File: src/rtl/lif_pkg.sv
// Shared types, default sizing and saturating arithmetic for the spike-rate monitor.
package lif_pkg;

  typedef enum logic {IDLE = 1'b0, RUN = 1'b1} window_state_t;
  typedef enum logic {NO_REF = 1'b0, TIMING = 1'b1} isi_state_t;

  localparam int unsigned DEF_WINDOW_CYCLES = 1000;
  localparam int unsigned DEF_WINDOW_W      = 16;
  localparam int unsigned DEF_CNT_W         = 8;
  localparam int unsigned DEF_ISI_W         = 16;
  localparam int unsigned DEF_BURST_THRESH  = 32;

  function automatic logic [31:0] sat_add(input logic [31:0] val, input logic inc,
                                          input logic [31:0] max_val);
    logic [31:0] r;
    r = val;
    if (inc && (val < max_val)) r = val + 32'd1;
    return r;
  endfunction

endpackage

File: src/rtl/spike_isi_timer.sv
// Inter-spike interval timer: NO_REF (waiting for a reference edge) | TIMING (counting since last edge).
module spike_isi_timer
  import lif_pkg::*;
#(
  parameter int unsigned ISI_W = DEF_ISI_W
) (
  input  logic             clk,
  input  logic             rst,
  input  logic             en,
  input  logic             evt,
  output logic [ISI_W-1:0] isi_out,
  output logic             isi_valid
);

  localparam logic [31:0] ISI_MAX = (32'd1 << ISI_W) - 32'd1;

  isi_state_t       state_q, state_d;
  logic [ISI_W-1:0] cnt_q, cnt_d, isi_q, isi_d, cnt_inc;
  logic             valid_q, valid_d, timing;

  always_ff @(posedge clk or posedge rst) begin
    if (rst) state_q <= NO_REF;
    else     state_q <= state_d;
  end

  always_comb begin
    state_d = state_q;
    if (!en)                                  state_d = NO_REF;
    else if ((state_q == NO_REF) && evt)      state_d = TIMING;
  end

  always_comb begin
    timing = (state_q == TIMING) && en;
  end

  // sat(cnt+1) serves both as the running count and as the reported interval
  always_comb begin
    cnt_inc = ISI_W'(sat_add(32'(cnt_q), 1'b1, ISI_MAX));
    cnt_d   = '0;
    isi_d   = isi_q;
    valid_d = 1'b0;
    if (timing) begin
      if (evt) begin
        isi_d   = cnt_inc;
        valid_d = 1'b1;
      end else begin
        cnt_d = cnt_inc;
      end
    end
  end

  always_ff @(posedge clk or posedge rst) begin
    if (rst) begin
      cnt_q   <= '0;
      isi_q   <= '0;
      valid_q <= 1'b0;
    end else begin
      cnt_q   <= cnt_d;
      isi_q   <= isi_d;
      valid_q <= valid_d;
    end
  end

  assign isi_out   = isi_q;
  assign isi_valid = valid_q;

endmodule

File: src/rtl/spike_rate_monitor.sv
// Windowed spike-rate counter with burst flag; ISI measured by spike_isi_timer.
// Window FSM: IDLE (disabled / waiting for en) | RUN (counting edges in a window).
module spike_rate_monitor
  import lif_pkg::*;
#(
  parameter int unsigned WINDOW_CYCLES = DEF_WINDOW_CYCLES,
  parameter int unsigned WINDOW_W      = DEF_WINDOW_W,
  parameter int unsigned CNT_W         = DEF_CNT_W,
  parameter int unsigned ISI_W         = DEF_ISI_W,
  parameter int unsigned BURST_THRESH  = DEF_BURST_THRESH
) (
  input  logic             clk,
  input  logic             rst,
  input  logic             en,
  input  logic             spike_in,
  output logic [CNT_W-1:0] rate_out,
  output logic             rate_valid,
  output logic [ISI_W-1:0] isi_out,
  output logic             isi_valid,
  output logic             burst,
  output logic             window_active
);

  localparam logic [31:0]         CNT_MAX  = (32'd1 << CNT_W) - 32'd1;
  localparam logic [WINDOW_W-1:0] WIN_LAST = WINDOW_W'(WINDOW_CYCLES - 1);

  window_state_t       state_q, state_d;
  logic                spike_prev_q, evt, running, closing;
  logic [WINDOW_W-1:0] win_cnt_q, win_cnt_d;
  logic [CNT_W-1:0]    spike_cnt_q, spike_cnt_d, rate_q, rate_d, cnt_inc;
  logic                rate_valid_q, rate_valid_d, burst_q, burst_d;

  always_ff @(posedge clk or posedge rst) begin
    if (rst) spike_prev_q <= 1'b0;
    else     spike_prev_q <= spike_in;
  end

  assign evt = spike_in & ~spike_prev_q & en;

  always_ff @(posedge clk or posedge rst) begin
    if (rst) state_q <= IDLE;
    else     state_q <= state_d;
  end

  always_comb begin
    state_d = state_q;
    case (state_q)
      IDLE:    if (en)  state_d = RUN;
      RUN:     if (!en) state_d = IDLE;
      default: state_d = IDLE;
    endcase
  end

  always_comb begin
    running       = (state_q == RUN) && en;
    closing       = running && (win_cnt_q == WIN_LAST);
    window_active = (state_q == RUN);
  end

  // An edge on the closing cycle still belongs to the window being closed
  always_comb begin
    cnt_inc      = CNT_W'(sat_add(32'(spike_cnt_q), evt, CNT_MAX));
    win_cnt_d    = '0;
    spike_cnt_d  = '0;
    rate_d       = rate_q;
    rate_valid_d = 1'b0;
    burst_d      = burst_q & en;
    if (closing) begin
      rate_d       = cnt_inc;
      rate_valid_d = 1'b1;
      burst_d      = (32'(cnt_inc) >= 32'(BURST_THRESH));
    end else if (running) begin
      win_cnt_d   = win_cnt_q + WINDOW_W'(1);
      spike_cnt_d = cnt_inc;
    end
  end

  always_ff @(posedge clk or posedge rst) begin
    if (rst) begin
      win_cnt_q    <= '0;
      spike_cnt_q  <= '0;
      rate_q       <= '0;
      rate_valid_q <= 1'b0;
      burst_q      <= 1'b0;
    end else begin
      win_cnt_q    <= win_cnt_d;
      spike_cnt_q  <= spike_cnt_d;
      rate_q       <= rate_d;
      rate_valid_q <= rate_valid_d;
      burst_q      <= burst_d;
    end
  end

  assign rate_out   = rate_q;
  assign rate_valid = rate_valid_q;
  assign burst      = burst_q;

  spike_isi_timer #(
    .ISI_W(ISI_W)
  ) u_isi (
    .clk      (clk),
    .rst      (rst),
    .en       (en),
    .evt      (evt),
    .isi_out  (isi_out),
    .isi_valid(isi_valid)
  );

endmodule

File: config.mk
export PLATFORM = asap7
export DESIGN_NAME = spike_rate_monitor
export DESIGN_NICKNAME = d
export VERILOG_FILES = /design/src/rtl/lif_pkg.sv /design/src/rtl/spike_isi_timer.sv /design/src/rtl/spike_rate_monitor.sv
export SDC_FILE = /design/constraint.sdc
export NUM_CORES = 1
export LEC_CHECK = 0
export BUFFER_PORTS_ARGS = -buffer_cell BUFx2_ASAP7_75t_R
export CAP_MARGIN = 10
export CORE_MARGIN = 1.5
export CORE_UTILIZATION = 56
export CORNER = WC
export CTS_BUF_LIST = BUFx8_ASAP7_75t_R
export CTS_CLUSTER_DIAMETER = 30
export DETAILED_ROUTE_END_ITERATION = 10
export PLACE_DENSITY = 0.91
export SKIP_LAST_GASP = 1
export SLEW_MARGIN = 20
export SYNTH_ARGS = -nofsm -noshare
export SYNTH_HDL_FRONTEND = slang
export SYNTH_SLANG_ARGS = --single-unit
export TNS_END_PERCENT = 5
File: constraint.sdc
# times in ps, capacitances in fF
create_clock -name clk -period 460 [get_ports clk]
set_clock_uncertainty 5 [all_clocks]
set_input_delay 46 -clock clk [delete_from_list [all_inputs] [get_ports clk]]
set_output_delay 46 -clock clk [all_outputs]
set_load 1 [all_outputs]
==> impl_metrics.csv, run 1 <==
group,metric,value,unit
outcome,status,"finished clean",
sta,post-route-period-util,0.974,
detailed_routing,avgViaCountPerCell,6.35,
setup_path,critical_path_class,"reg -> reg",
place,dp_cells,519,
yosys,ys_types,32,
layout,most-common-layout-cells,"70 x DFFASRHQNx1, 70 x TIEHIx1, 58 x BUFx2, 47 x INVx1, 27 x OA21x2",
sta,max_freq,2230,MHz
grt,grt_util_all_layers,0.0750,
pwr,combPwrFrac,0.134,
sta,rsz0062_at_grt,"no",
yosys,syn_area,50.4,sq um
grt,grt_pass1_vias,3311,
clock_tree,numCtsBuffers,9,
setup_path,worstPathRequired,501,ps
clock_tree,cts_root_buf,"BUFx8",
detailed_routing,drc,0,
die,die_y,12.5,um
pwr,pwr-share-clk,0.462,
yosys,syn_inst,335,
sta,relSlewSlack,0.469,
clock_tree,cts_sinks,70,
pwr,cellPowerDensity,4220,mW/mm^2
sta,period_needed,448,ps
clock_tree,clk_latency,75,ps
sta,hold_viol_final,0,
detailed_routing,ant_nets,0,
yosys,yosysTopAreaCell,"DFFASRHQNx1",
clock_tree,cts_tree,"done",
detailed_routing,wl_per_cell,1.65,um
yosys,async_reset_ff_frac,1.00,
setup_path,cp_data_arrival_time,489,ps
layout,area_delta_synth_final,22.1,%
yosys,postSynthAreaPerCell,0.150,sq um
die,ios,32,
setup_path,r2r_setup_slack,12,ps
die,die_x,12.5,um
clock_tree,h-tree-depth,3,
hold_path,hp-class,"in -> async",
layout,fill_cells,412,
setup_path,startpoint_type,"flop",
detailed_routing,totalWireLength,889,um
clock_tree,clockBufferDepth,2,
place,io_buffers,31,
setup_path,r2r_start,"u_isi.cnt_q[4]",
grt,grt_max_degree,39,
sta,worst_pin_slew,170,ps
layout,final_cells,540,
pwr,vdd_drop_max,1.60,mV
die,fp.coreArea,86.8,sq um
flow_run,drv_cap,0,
die,rows,34,
sta,hold_ws,5.45,ps
yosys,ys.warnings.count,1,
grt,grt_pass1_wl,1510,um
clock_tree,clkSlewWorstSetupHoldPaths,23,ps
sta,finalSetupViolations,0,
pwr,p_total,259,uW
pwr,leakage,662,nW
detailed_routing,vias,3429,
die,die_area,156,sq um
pwr,internal_power,184,uW
detailed_routing,drt_iter0_drc,95,
setup_path,crit_start,"u_isi.cnt_q[4]",
yosys,yosys-top-cells-area,"DFFASRHQNx1 53%, OA21x2 5.5%, AND2x2 4.3%, INVx1 4.2%, NAND2x1 4.0%",
layout,diodes,0,
pwr,swShare,0.287,
layout,nets,471,
detailed_routing,drt-pass1-iter-count,2,
grt,overflow,0,
setup_path,cp-end-kind,"flop",
place,gp_congestion,0.566,
yosys,synthFlopType,"DFFASRHQNx1",
die,start_util,0.581,
pwr,seq_power_share,0.405,
place,dpl.hpwl,657,um
yosys,synth_top_area_frac,0.527,
sta,drv_slew,0,
setup_path,crit_fanout,10,
layout,drive_gt1_frac,0.331,
yosys,ys_seq_area_frac,0.527,
yosys,synth_seq_cells,70,
pwr,power_switching,74.5,uW
## cell usage after synthesis (2+ instances only)
library cell  instances
OAI21x1              11
OR3x1                21
OR5x1                 4
INVx1                48
NAND2x1              23
DFFASRHQNx1          70
OR2x2                 6
OA21x2               27
AND5x1                2
NOR2x1               11
AND2x2               25
OR4x2                 3
AND3x1               20
AO21x1               12
XOR2x2                9
XNOR2x2               2
AOI21x1               8
OR4x1                11
BUFx2                 8
BUFx6f                2
## logic make-up after synthesis
logic type	after synthesis	share of synthesized area
other	1	0.000868
DFF	70	0.527
AOI/OAI and AO/OA	61	0.127
xor gates and xnor gates	12	0.0385
buffers and inverters	60	0.0660
and+or+nand+nor	131	0.241
## cell type report
class / instances / area [sq um] / area share
flip-flops and latches: 70 / 26.5 / 0.431
tie cells: 70 / 3.06 / 0.0498
multi-input cells: 204 / 20.5 / 0.333
well taps: 68 / 1.98 / 0.0322
repair buffers: 64 / 5.02 / 0.0815
inverters: 48 / 2.13 / 0.0346
clock inverters: 5 / 0.394 / 0.00640
clock buffers: 11 / 1.92 / 0.0313
## routing by layer
layer / routed length [um] / GRT usage / vias to the layer above
M7: 0 / 0 / -
M6: 0 / 0 / 0
M5: 17 / 0.0166 / 0
M4: 90 / 0.0250 / 28
M3: 485 / 0.164 / 206
M2: 296 / 0.158 / 1901
M1: - / - / 1294
## stage by stage
stage	utilization	worst slack, ps	setup TNS [ps]	area (sq um)
floorplan	-	-12.4	-50.3	53.4
global placement	0.677	0.869	0	58.8
detailed placement	0.677	-5.48	-14.7	58.8
CTS	0.709	13.9	0	61.5
global route	0.709	4.51	0	61.5
finish	0.709	12.1	0	61.5
## sequential cells by signal, indices dropped and copies added (netlist names)
signal	cells
burst	1
rate_out	8
rate_valid	1
spike_cnt_q	8
spike_prev_q	1
u_isi.cnt_q	16
u_isi.isi_out	16
u_isi.isi_valid	1
u_isi.state_q	1
win_cnt_q	16
window_active	1
## worst paths after layout
path / end / cells past startpoint
min in group clk: window_active / 2
max in group asynchronous: u_isi.isi_out[10] / 3
setup reg to reg: u_isi.isi_out[2] / 6
hold / removal: rate_out[4] / 2
setup / recovery: u_isi.isi_out[2] / 6
hold reg to reg: u_isi.isi_out[4] / 2
## power groups by stage
stage               logic [mW]  registers (mW)  clock network, mW
finish                  0.0347           0.105              0.120
global route            0.0372           0.105              0.126
detailed placement      0.0347           0.107                  0
floorplan               0.0239           0.107                  0
global placement        0.0343           0.107                  0
CTS                     0.0352           0.105              0.120
## worst max-delay path: stages (launching register included)
cell	delay, ps
DFFASRHQNx1	97
OR5x1	88
OR4x1	98
NOR2x2	29
BUFx6f	37
AO21x1	31
OA21x2	33
## timing repair
item / in CTS / in global routing
endpoints found under the setup margin: 6 / 0
resized for setup: 0 / 0
hold buffers: 3 / 0
setup buffers: 2 / 0
endpoints found under the hold margin: 2 / 0
(Power assumes the default switching activity.)
==> inputs of run 2 (changes only) <==
- CELL_PAD_IN_SITES_DETAIL_PLACEMENT: unset -> 0
- CELL_PAD_IN_SITES_GLOBAL_PLACEMENT: unset -> 1
- CORE_UTILIZATION: 56 -> 45
- PLACE_DENSITY: 0.91 -> 0.9
==> run 2 against run 1 <==
  * The run now ends with hold timing unresolved
  * First-iteration DRC count is 17% lower
  * Worst hold slack worse by 5.5 ps
  * Non-clock buffer count is 1 lower
  * Total power is 2.1% lower
  * Sequential power hardly changed
==> impl_metrics.csv, run 2 (synthesis gave the netlist of run 1 again) <==
group,metric,value,unit
outcome,status,"finished with violations",
outcome,violations,"hold timing",
grt,grt_pass1_vias,3224,
place,gp_congestion,0.524,
flow_run,drv_cap,0,
pwr,leakage,646,nW
pwr,combPwrFrac,0.137,
clock_tree,cts_root_buf,"BUFx8",
setup_path,worst_path_largest_cell_delay,97,ps
clock_tree,numCtsBuffers,9,
die,die_area,184,sq um
grt,use_m2,0.138,
sta,hold_ws,-0.0437,ps
clock_tree,cts_sinks,70,
die,ios,32,
grt,overflow,0,
sta,relSlewSlack,0.516,
pwr,pwr-share-clk,0.450,
grt,m3_usage,0.126,
clock_tree,h-tree-depth,3,
die,die_y,13.6,um
clock_tree,clockBufferDepth,2,
pwr,power_switching,78.0,uW
hold_path,hp-class,"in -> async",
pwr,internal_power,175,uW
layout,final_core_util,0.568,
pwr,cellPowerDensity,4140,mW/mm^2
detailed_routing,drt-pass1-iter-count,3,
setup_path,worstPathRequired,502,ps
die,die_x,13.6,um
sta,drv_slew,0,
sta,rsz0062_at_grt,"no",
layout,drive_gt1_frac,0.329,
sta,worst_pin_slew,155,ps
detailed_routing,drt_iter0_drc,79,
clock_tree,clk_latency,76,ps
detailed_routing,vias,3388,
sta,hold_viol_final,1,
grt,grt_pass1_wl,1490,um
place,dpl.hpwl,660,um
grt,grt_max_degree,38,
setup_path,startpoint_type,"flop",
grt,busiest_layer,"M2",
grt,grt_util_all_layers,0.0619,
clock_tree,clkSlewWorstSetupHoldPaths,24,ps
die,start_util,0.466,
layout,area_delta_synth_final,21.8,%
clock_tree,cts_setup_buffers,0,
detailed_routing,ant_nets,0,
setup_path,cp_top_family,"simple AND/OR/NAND/NOR gates",
setup_path,path_cells,"OR5x1 -> BUFx3 -> OR4x2 -> XOR2x2 -> OR3x1 -> OA21x2",
pwr,vdd_drop_max,2.09,mV
setup_path,crit_fanout,7,
layout,nets,470,
sta,post-route-period-util,0.967,
detailed_routing,drc,0,
pwr,swShare,0.307,
sta,max_freq,2250,MHz
layout,diodes,0,
place,io_buffers,31,
grt,m4_usage,0.0163,
setup_path,crit_buf_inv,1,
sta,period_needed,445,ps
setup_path,cp-end-kind,"flop",
setup_path,critical_path_class,"reg -> reg",
die,fp.coreArea,108,sq um
sta,setup_tns,0,ps
layout,fill_cells,572,
detailed_routing,wl_per_cell,1.62,um
setup_path,cp_slowest_cell,"DFFASRHQNx1",
pwr,seq_power_share,0.413,
die,rows,38,
detailed_routing,totalWireLength,887,um
detailed_routing,avgViaCountPerCell,6.19,
layout,most-common-layout-cells,"70 x DFFASRHQNx1, 70 x TIEHIx1, 60 x BUFx2, 47 x INVx1, 27 x OA21x2",
sta,finalSetupViolations,0,
setup_path,cp_data_arrival_time,487,ps
clock_tree,cts_tree,"done",
## run 2: changes by cell type in the layout (fill, tap and decap cells not counted)
cell,change
BUFx8,-2
BUFx2,+2
BUFx6f,-2
INVx5,+1
INVx4,+1
INVx3,+1
BUFx5,-1
INVx2,-1
## run 2: power by group through the flow
stage / registers (mW) / logic [mW] / clock network, mW
floorplan: 0.107 / 0.0239 / 0
global placement: 0.107 / 0.0347 / 0
detailed placement: 0.107 / 0.0350 / 0
CTS: 0.105 / 0.0355 / 0.115
global route: 0.105 / 0.0374 / 0.121
finish: 0.105 / 0.0348 / 0.114
## run 2: final cells by class
| class | count | area, sq um | share of cell area |
|---|---|---|---|
| Clock buffer | 9 | 1.57 | 0.0257 |
| Clock inverter | 7 | 0.598 | 0.00974 |
| Inverter | 48 | 2.13 | 0.0347 |
| Multi-Input combinational cell | 204 | 20.5 | 0.334 |
| Sequential cell | 70 | 26.5 | 0.433 |
| Tap cell | 76 | 2.22 | 0.0361 |
| Tie cell | 70 | 3.06 | 0.0499 |
| Timing Repair Buffer | 63 | 4.75 | 0.0775 |
## run 2: repair_timing
action,CTS,global route
setup endpoints to repair,0,0
resized for setup,0,0
hold buffers,3,0
endpoints found under the hold margin,2,0
## run 2: metrics by stage
stage                     cells  hold WS [ps]  cell area, sq um  setup slack (ps)  total power, mW
after global placement      528          54.3              59.0              20.3            0.142
after global routing        547         0.156              61.4              1.18            0.263
after CTS                   547          1.99              61.4              14.8            0.256
after floorplan             404          22.1              53.4             -12.4            0.131
final                       547       -0.0437              61.4              15.0            0.254
after detailed placement    528          55.4              59.0              17.7            0.142
## run 2: layer usage
metal	vias to the layer above	wire length, um
M7	-	0
M6	0	0
M5	0	23
M4	29	64
M3	183	461
M2	1884	337
M1	1292	-
## run 2: path summary, 6_finish.rpt
path | end | slack (ps) | startpoint | cells past startpoint
min reg2reg | u_isi.isi_out[1] | 98 | u_isi.isi_out[1] | 2
max in group asynchronous | rate_valid | 318 | rst | 3
min | u_isi.isi_out[3] | -0.04 | rst | 2
max reg2reg | u_isi.isi_out[8] | 15 | u_isi.cnt_q[4] | 6
max | u_isi.isi_out[8] | 15 | u_isi.cnt_q[4] | 6
min in group clk | spike_prev_q | 27 | spike_in | 3
